===== src/rtl/counter_pkg.sv =====
// Shared constants and elaboration helpers for the up/down counter family.
package counter_pkg;

  localparam logic MODE_WRAP = 1'b0;
  localparam logic MODE_SAT  = 1'b1;
  localparam logic DIR_DOWN  = 1'b0;
  localparam logic DIR_UP    = 1'b1;

  // A power-of-two modulus lets the counter wrap through natural overflow.
  function automatic bit mod_is_pow2(input int width, input longint modulus);
    return modulus == (longint'(1) << width);
  endfunction

endpackage


===== src/rtl/mod_updown_counter_count_next.sv =====
// Combinational next-count logic: step, terminal detection and wrap flag.
module count_next
  import counter_pkg::*;
#(
  parameter int     WIDTH   = 8,
  parameter longint MODULUS = 256
) (
  input  logic [WIDTH-1:0] value,
  input  logic             up,
  input  logic             saturate,
  input  logic             enable,
  output logic [WIDTH-1:0] nextValue,
  output logic             atTerminal,
  output logic             wrap
);

  localparam logic [WIDTH-1:0] MAXVAL = WIDTH'(MODULUS - 1);
  localparam logic [WIDTH-1:0] ONE    = WIDTH'(1);
  localparam bit               POW2   = mod_is_pow2(WIDTH, MODULUS);

  logic [WIDTH-1:0] terminalValue;
  logic [WIDTH-1:0] stepValue;
  logic [WIDTH-1:0] wrapValue;

  assign terminalValue = (up == DIR_UP) ? MAXVAL : '0;
  assign atTerminal    = (value == terminalValue);
  assign stepValue     = (up == DIR_UP) ? value + ONE : value - ONE;
  assign wrapValue     = POW2 ? stepValue : ((up == DIR_UP) ? '0 : MAXVAL);

  always_comb begin
    nextValue = value;
    wrap      = 1'b0;
    if (enable) begin
      if (!atTerminal) begin
        nextValue = stepValue;
      end else if (saturate == MODE_WRAP) begin
        nextValue = wrapValue;
        wrap      = 1'b1;
      end
    end
  end

endmodule


===== src/rtl/mod_updown_counter.sv =====
// Up/down counter with programmable modulus, clamped parallel load,
// wrap/saturate mode and a combinational cascade output.
module mod_updown_counter
  import counter_pkg::*;
#(
  parameter int     WIDTH   = 8,
  parameter longint MODULUS = 256
) (
  input  logic             Clock,
  input  logic             Clear,
  input  logic             Enable,
  input  logic             Up,
  input  logic             Saturate,
  input  logic             Load,
  input  logic [WIDTH-1:0] LoadValue,
  output logic [WIDTH-1:0] CounterValue,
  output logic             TerminalCount,
  output logic             Wrapped
);

  if (WIDTH < 1 || WIDTH > 32 || MODULUS < 2 ||
      MODULUS > (longint'(1) << WIDTH)) begin : gBadParams
    $error("mod_updown_counter: illegal WIDTH/MODULUS combination");
  end

  localparam logic [WIDTH-1:0] MAXVAL = WIDTH'(MODULUS - 1);
  localparam logic [63:0]      MOD64  = 64'(MODULUS);

  logic [WIDTH-1:0] nextValue;
  logic [WIDTH-1:0] loadClamped;
  logic             atTerminal;
  logic             wrap;

  count_next #(
    .WIDTH  (WIDTH),
    .MODULUS(MODULUS)
  ) uNext (
    .value     (CounterValue),
    .up        (Up),
    .saturate  (Saturate),
    .enable    (Enable),
    .nextValue (nextValue),
    .atTerminal(atTerminal),
    .wrap      (wrap)
  );

  // Out-of-range loads pin to the top of the count range so the register
  // never holds a value outside 0..MODULUS-1.
  assign loadClamped   = (64'(LoadValue) >= MOD64) ? MAXVAL : LoadValue;
  assign TerminalCount = Enable & atTerminal;

  always_ff @(posedge Clock) begin
    if (Clear) begin
      CounterValue <= '0;
      Wrapped      <= 1'b0;
    end else if (Load) begin
      CounterValue <= loadClamped;
      Wrapped      <= 1'b0;
    end else begin
      CounterValue <= nextValue;
      Wrapped      <= wrap;
    end
  end

endmodule


===== config.mk =====
export PLATFORM = asap7
export DESIGN_NAME = mod_updown_counter
export DESIGN_NICKNAME = d
export VERILOG_FILES = /design/src/rtl/counter_pkg.sv /design/src/rtl/mod_updown_counter_count_next.sv /design/src/rtl/mod_updown_counter.sv
export SDC_FILE = /design/constraint.sdc
export NUM_CORES = 1
export LEC_CHECK = 0
export ABC_AREA = 1
export BUFFER_PORTS_ARGS = -buffer_cell BUFx2_ASAP7_75t_R
export CAP_MARGIN = 20
export CORE_MARGIN = 1.2
export CORE_UTILIZATION = 49
export CORNER = TC
export CTS_CLUSTER_DIAMETER = 15
export DETAILED_ROUTE_END_ITERATION = 10
export PLACE_DENSITY_LB_ADDON = 0.2
export SLEW_MARGIN = 10
export SYNTH_ARGS = -nofsm -noshare
export SYNTH_HDL_FRONTEND = slang
export SYNTH_SLANG_ARGS = --single-unit

===== constraint.sdc =====
# times in ps, capacitances in fF
create_clock -name Clock -period 240 [get_ports Clock]
set_input_delay 48 -clock Clock [delete_from_list [all_inputs] [get_ports Clock]]
set_output_delay 48 -clock Clock [all_outputs]
set_load 1 [all_outputs]

Yosys cells after proc, flatten, opt, wreduce, memory -nomap -nowiden
Index checks and enable logic that the tools add are counted.
W data, S select, Z words.
{"block": "classes", "add_sub_neg": 2, "n_eq_ne": 2, "n_mux": 7, "bitwise_logic": 3, "reduce_logical": 3}
{"operator": "$mux W8", "count": 6}
{"operator": "$add A8 B1 Y8 const B", "count": 1}
{"operator": "$eq A8 B8 Y1", "count": 1}
{"operator": "$sub A8 B1 Y8 const B", "count": 1}
{"operator": "$reduce_or A4 Y1", "count": 1}
{"operator": "$ne A3 B3 Y1 const B", "count": 1}
{"operator": "$not A1 Y1", "count": 2}
{"operator": "$reduce_and A2 Y1", "count": 1}
{"operator": "$reduce_bool A2 Y1", "count": 1}
{"operator": "$and A1 B1 Y1", "count": 1}
{"operator": "$mux W1", "count": 1}
{"block": "word_totals", "register_bits": 9, "input_bits": 14, "out_inout_bits": 10, "wordCells": 19}

Depth between registers and ports, before layout
Gate-level depths: netlist of run 1.
{"block": "depth", "word_depth": 6, "ltp_mapped": 11, "ltp_nobuf": 10}

By module
From an unflattened synthesis of run 1, not the netlist that was laid out.
{"block": "unflattened", "cells_unflattened": 148, "hier_area_um2": 19.421}
{"mod": "count_next", "n_inst": 1, "cells_each": 101, "area_per_inst_um2": 12.072, "seq_area_each_um2": 0.000}
{"mod": "mod_updown_counter", "n_inst": 1, "cells_each": 47, "area_per_inst_um2": 7.348, "seq_area_each_um2": 2.624}

Worst setup path before layout of run 1
No wires, ideal clock.
{"block": "synth_path", "path_kind": "flip-flop to flip-flop", "start": "register CounterValue[0]", "end": "register CounterValue[4]", "arrival_time_ps": 235.2, "t_required_ps": 219.8, "path_slack_ps": -15.4, "path_stages_with_launch": 11, "n_path_buf": 0, "synth_period_minus_slack_ps": 255.4, "cell_sequence": "DFFHQNx1 AOI21x1 INVx1 NAND2x1 NOR2x1 NAND2x1 OAI21x1 NOR2x2 INVx2 OAI21x1 NOR2x2"}
{"block": "synth_between", "elab_chain_cells": 6, "elab_cells_between_ends": 10, "classes_between": "2 x add/sub; 2 x eq/ne; 5 x mux; 1 x reduce/logical"}
{"item": "from (decl)", "line": "mod_updown_counter.sv:16", "source": "output logic [WIDTH-1:0] CounterValue,"}
{"item": "from (signal assigned)", "line": "mod_updown_counter.sv:57", "source": "CounterValue <= loadClamped;"}
{"item": "from (signal assigned)", "line": "mod_updown_counter.sv:60", "source": "CounterValue <= nextValue;"}
{"item": "$sub A8 B1 Y8 or $add A8 B1 Y8 (tied branches)", "line": "mod_updown_counter_count_next.sv:27", "source": "assign stepValue = (up == DIR_UP) ? value + ONE : value - ONE;"}
{"item": "$mux W8", "line": "mod_updown_counter_count_next.sv:27"}
{"item": "$mux W8", "line": "mod_updown_counter_count_next.sv:36", "source": "end else if (saturate == MODE_WRAP) begin"}
{"item": "$mux W8", "line": "mod_updown_counter_count_next.sv:34", "source": "if (!atTerminal) begin"}
{"item": "$mux W8", "line": "mod_updown_counter_count_next.sv:33", "source": "if (enable) begin"}
{"item": "$mux W8", "line": "mod_updown_counter.sv:56", "source": "end else if (Load) begin"}
Several ways; a longest one is shown, not always the timed one. The select of a mux whose other input is x is not followed.
A chain may end at the register's enable or synchronous reset.

Worst setup path in the final report of run 1
{"block": "layout_path", "start": "register CounterValue[1]", "end": "output TerminalCount"}
{"block": "layout_between", "elab_chain_cells": 2}
{"item": "$eq A8 B8 Y1", "line": "mod_updown_counter_count_next.sv:26", "source": "assign atTerminal = (value == terminalValue);"}
{"item": "$and A1 B1 Y1", "line": "mod_updown_counter.sv:50", "source": "assign TerminalCount = Enable & atTerminal;"}
{"item": "to (decl)", "line": "mod_updown_counter.sv:17", "source": "output logic TerminalCount,"}
Every way passes these cells.

==> results.json, run 1 <==
{
  "status": "finished with violations",
  "violations": "setup timing",
  "ys_seq_area_share_pct": 18.9,
  "num_antenna_cells": 0,
  "first_iter_violations": 21,
  "rsz0062_at_grt": "yes",
  "async_reset_ff_share_pct": 0,
  "p_leak_nw": 16.4,
  "setup_ws_ps": -27.8,
  "worst-path-buf-inv": 2,
  "die-area_um2": 59.6,
  "min_path_cells": 2,
  "ys_ff_latch": 9,
  "area_growth_pct": 41.0,
  "drv_slew": 0,
  "routedWlPerCell_um": 1.51,
  "synth_ff_type": "DFFHQNx1",
  "route.m4.wl_um": 25,
  "finalNonFillerCells": 207,
  "fmax_ghz": 3.73,
  "min_path_type": "in2reg",
  "tightestPinTransition_ps": 80.0,
  "holdWs_ps": 22.3,
  "dp_hpwl_um": 249,
  "cts_buffer_depth": 2,
  "endpoint_kind": "primary output",
  "grt_usage_pct": 6.82,
  "dp_cells": 197,
  "setup_violations": 9,
  "period_share_pct": 112,
  "fp.dieW_um": 7.72,
  "crit_fanout": 4,
  "grt_pass1_wl_um": 505,
  "io_pins": 24,
  "cp.required_ps": 192,
  "fp.coreArea_um2": 26.9,
  "gp_congestion": 0.474,
  "syn_area_um2": 13.9,
  "arrival_ps": 220,
  "grt-ovfl-total": 0,
  "synth_cell_types": 22,
  "pwr_density_cell_mw_per_mm2": 10700,
  "tritoncts": "done",
  "fillCellCount": 151,
  "cp_top_family": "flip-flops",
  "slew_headroom_pct": 75.0,
  "max_cap_violations": 0,
  "cts.clk_slew.worst_paths_ps": 24,
  "hold_viol": 0,
  "grt_max_degree": 12,
  "pre_cts_ws_ps": -45.9,
  "cp.depth": 6,
  "routed_wl_um": 312,
  "drc_errors": 0,
  "drt-m2-wl_um": 103,
  "rows": 19,
  "dr_wl_m3_um": 165,
  "die_h_um": 7.72,
  "htreeDepth": 1,
  "finClkSkew_ps": 3.63,
  "total_power_uw": 210,
  "clock_tree.root_cell": "BUFx2",
  "vias_per_cell": 5.70,
  "path_cells": "AOI21x1 -> INVx1 -> NAND2x1 -> NOR2x1 -> AND3x1 -> BUFx3",
  "initial_core_util_pct": 51.7,
  "clock_latency_ps": 42,
  "final_util_pct": 72.8,
  "max_stage_delay_ps": 69,
  "syn_nets": 133,
  "dr.pass1.iters": 2,
  "yosysWarnings": 1,
  "mostFrequentLayoutCells": "BUFx2, BUFx3, INVx1",
  "cts_made_buffers": 3,
  "antenna_left": 0,
  "fin_nets": 185,
  "cp_slowest_cell": "DFFHQNx1",
  "start_kind": "flop",
  "grt_pass1_vias": 1166,
  "numPortBuffers": 23,
  "crit_type": "reg2out",
  "ir_drop_mv": 6.00,
  "reg2regPathDepth": 10,
  "synthCells": 118,
  "clock-sinks": 9,
  "vias": 1180,
  "layout-drive-gt1-share_pct": 52.1,
  "synth.avg_cell_area_um2": 0.118,
  "fin_crit_ps": 268
}
## sequential cells by signal, indices dropped and copies added, names as in the netlist
register,count
CounterValue,8
Wrapped,1
## cell usage after synthesis (all sizes together) (2+ instances only)
cell / count / area (um^2)
AND2: 7 / 0.612
AND3: 2 / 0.175
AO21: 3 / 0.262
AOI21: 16 / 1.87
BUF: 3 / 0.408
DFFHQN: 9 / 2.62
INV: 21 / 0.933
NAND2: 13 / 1.25
NAND3: 3 / 0.481
NOR2: 10 / 1.05
OA21: 5 / 0.510
OAI21: 11 / 1.28
XNOR2: 3 / 0.481
XOR2: 9 / 1.47
## path summary, 6_finish.rpt
check                               start                      endpoint  slack (ps)
max          CounterValue[1]$_SDFFE_PP0P_                 TerminalCount         -28
min                                 Clear  CounterValue[0]$_SDFFE_PP0P_          22
max reg2reg  CounterValue[1]$_SDFFE_PP0P_  CounterValue[4]$_SDFFE_PP0P_         -23
min reg2reg  CounterValue[3]$_SDFFE_PP0P_  CounterValue[3]$_SDFFE_PP0P_          73
## layout make-up
type / count / area [um^2] / area share (%)
multi-input cells: 85 / 10.2 / 52.2
repair buffers: 50 / 4.23 / 21.6
flip-flops and latches: 9 / 2.64 / 13.5
well taps: 38 / 1.11 / 5.66
inverters: 21 / 0.948 / 4.84
clock buffers: 4 / 0.423 / 2.16
## cell families (layout without fill, tap and decap cells)
family          Yosys count  in the layout  synth area share, %
xor+xnor                 12             12                 14.1
buf+inv                  24             75                 9.66
flops                     9              9                 18.9
compound gates           35             35                 28.3
fa+ha+maj                 1              1                 1.47
simple gates             37             37                 27.6
## power by group
group,leakage (nW),internal (mW),switching [mW]
combinational,13.8,0.0538,0.0536
clock,0.512,0.0302,0.0195
sequential,2.09,0.0491,0.00341
total,16.4,0.133,0.0765
## repair_timing
action,4_1_cts,5_1_grt
endpoints found under the setup margin,7,9
pin swaps,17,10
setup buffers,5,1
hold buffers,0,0
gates resized for setup,1,7
gates cloned,0,1
## per-layer routing
| metal | share of wire, % | vias to the layer above | GRT usage [%] |
|---|---|---|---|
| M7 | 0 | - | 0 |
| M6 | 0 | 0 | 0 |
| M5 | 5.1 | 0 | 2.16 |
| M4 | 8.0 | 18 | 3.15 |
| M3 | 53 | 55 | 15.2 |
| M2 | 33 | 638 | 12.5 |
| M1 | - | 469 | - |
## through the flow
stage / cell area (um^2) / setup TNS, ps
after floorplan: 13.9 / -49.1
after global placement: 18.2 / -285
after detailed placement: 18.2 / -314
after CTS: 19.0 / -107
after global routing: 19.6 / -280
final: 19.6 / -192
Note: power is estimated with default switching activity, not from simulation.
==> inputs of run 2 (changes only) <==
CTS_BUF_LIST = BUFx16f_ASAP7_75t_R   (was unset)
==> results.json, run 2 (synthesized netlist as in run 1, its figures left out) <==
{
  "period_share_pct": 109,
  "slew_headroom_pct": 75.1,
  "place_area_um2": 18.2,
  "cp.required_ps": 262,
  "grt_max_degree": 12,
  "initial_core_util_pct": 51.7,
  "routedWlPerCell_um": 1.56,
  "top_regs": "CounterValue x8, Wrapped x1",
  "path_cells": "XOR2x2 -> NAND2x1 -> NOR2x1 -> BUFx3 -> BUFx6f -> NAND3x2 -> AOI21x1 -> BUFx3 -> OAI21x1 -> AOI21x1",
  "status": "finished with violations",
  "grt-ovfl-total": 0,
  "min_from": "Clear",
  "cts_buffer_depth": 2,
  "tritoncts": "done",
  "regMostFlops": "CounterValue",
  "combPwrFrac_pct": 39.7,
  "reg2regPathDepth": 10,
  "worst-path-buf-inv": 3,
  "max_stage_delay_ps": 55,
  "hold_viol": 0,
  "tns_ps": -162,
  "rsz0062_at_grt": "yes",
  "cp_top_family": "buffers and inverters",
  "cp.depth": 10,
  "use_m4_pct": 3.15,
  "grt_pass1_wl_um": 518,
  "p_leak_nw": 17.9,
  "cts_made_buffers": 3,
  "gr-max-usage-layer": "M3",
  "endpoint_kind": "flop",
  "num_antenna_cells": 0,
  "ir_drop_mv": 10.1,
  "layout-drive-gt1-share_pct": 52.0,
  "arrival_ps": 284,
  "area_growth_pct": 47.0,
  "die-area_um2": 59.6,
  "cp_slowest_cell": "DFFHQNx1",
  "antenna_left": 0,
  "routed_wl_um": 327,
  "switching_share_pct": 30.4,
  "m3_usage_pct": 15.8,
  "min_path_cells": 2,
  "tightestPinTransition_ps": 79.8,
  "clock_latency_ps": 35,
  "final_common_cell": "BUFx3",
  "vias": 1164,
  "largest_register_ffs": 8,
  "grt_usage_pct": 7.09,
  "internal-power_uw": 193,
  "drc_errors": 0,
  "fp.dieW_um": 7.72,
  "die_h_um": 7.72,
  "first_iter_violations": 7,
  "dr.pass1.iters": 2,
  "final_area_um2": 20.4,
  "htreeDepth": 1,
  "start_kind": "flop",
  "crit_fanout": 4,
  "worstReg2RegStart": "CounterValue[7]$_SDFFE_PP0P_",
  "vias_per_cell": 5.57,
  "clock_tree.root_cell": "BUFx16f",
  "dp_hpwl_um": 249,
  "setup_violations": 9,
  "fp.coreArea_um2": 26.9,
  "fin_nets": 187,
  "gp_congestion": 0.474,
  "violations": "setup timing",
  "pwr-share-seq_pct": 19.3,
  "io_pins": 24,
  "min_path_type": "in2reg",
  "setup_ws_ps": -21.8,
  "use_m2_pct": 13.2,
  "crit_type": "reg2reg",
  "holdWs_ps": 35.4,
  "critPathLaunch": "CounterValue[7]$_SDFFE_PP0P_",
  "max_cap_violations": 0,
  "grt_pass1_vias": 1168,
  "cts.clk_slew.worst_paths_ps": 8,
  "pwr_density_cell_mw_per_mm2": 13600,
  "fmax_ghz": 3.82,
  "rows": 19,
  "drv_slew": 0,
  "fin_crit_ps": 262,
  "numPortBuffers": 23,
  "p_sw_uw": 84.2,
  "clock_power_share_pct": 41.1,
  "finClkSkew_ps": 1.45,
  "clock-sinks": 9,
  "mostFrequentLayoutCells": "BUFx3, BUFx2, INVx1"
}
## run 2: changes by cell type in the layout (fill, tap and decap cells not counted)
| cell | delta |
|---|---|
| BUFx10 | -1 |
| BUFx16f | +3 |
| BUFx2 | -4 |
| BUFx3 | +2 |
| BUFx6f | +1 |
| INVx1 | +1 |
## run 2: path summary, 6_finish.rpt
path / endpoint / slack (ps)
hold / removal: CounterValue[2]$_SDFFE_PP0P_ / 35
setup / recovery: CounterValue[3]$_SDFFE_PP0P_ / -22
setup reg to reg: CounterValue[3]$_SDFFE_PP0P_ / -22
hold reg to reg: CounterValue[3]$_SDFFE_PP0P_ / 74
## run 2: stage by stage
stage               setup slack (ps)  cells  power [mW]  util [%]
finish                         -21.8    209       0.277      75.9
global placement               -42.4    197       0.153      67.8
CTS                            -17.3    205       0.272      73.3
floorplan                      -12.1    118       0.126         -
detailed placement             -45.9    197       0.155      67.8
global route                   -30.9    209       0.286      75.9
## run 2: area by class of cell
class	count	area, um^2
Multi-Input combinational cell	85	10.2
Fill cell	135	6.47
Timing Repair Buffer	52	4.48
Sequential cell	9	2.64
Tap cell	38	1.11
Clock buffer	3	0.962
Inverter	21	0.933
Clock inverter	1	0.0583
## run 2: routing by layer
layer,up-vias,routed length (um)
M7,-,0
M3,57,179
M2,616,105
M4,19,26
M6,0,0
M5,0,16
M1,472,-
## run 2: power by group through the flow
stage	Clock (mW)	Sequential [mW]	Combinational [mW]
2_1_floorplan	0	0.0552	0.0704
3_3_place_gp	0	0.0542	0.0988
3_5_place_dp	0	0.0543	0.100
4_1_cts	0.115	0.0534	0.104
5_1_grt	0.117	0.0537	0.115
6_report	0.114	0.0534	0.110
## run 2: timing repair
item	in CTS	in global routing
endpoints found under the hold margin	0	0
hold buffers	0	0
gates cloned	0	1
gates resized for setup	3	7
setup endpoints to repair	6	9
setup buffers	6	3
pin swaps	15	17
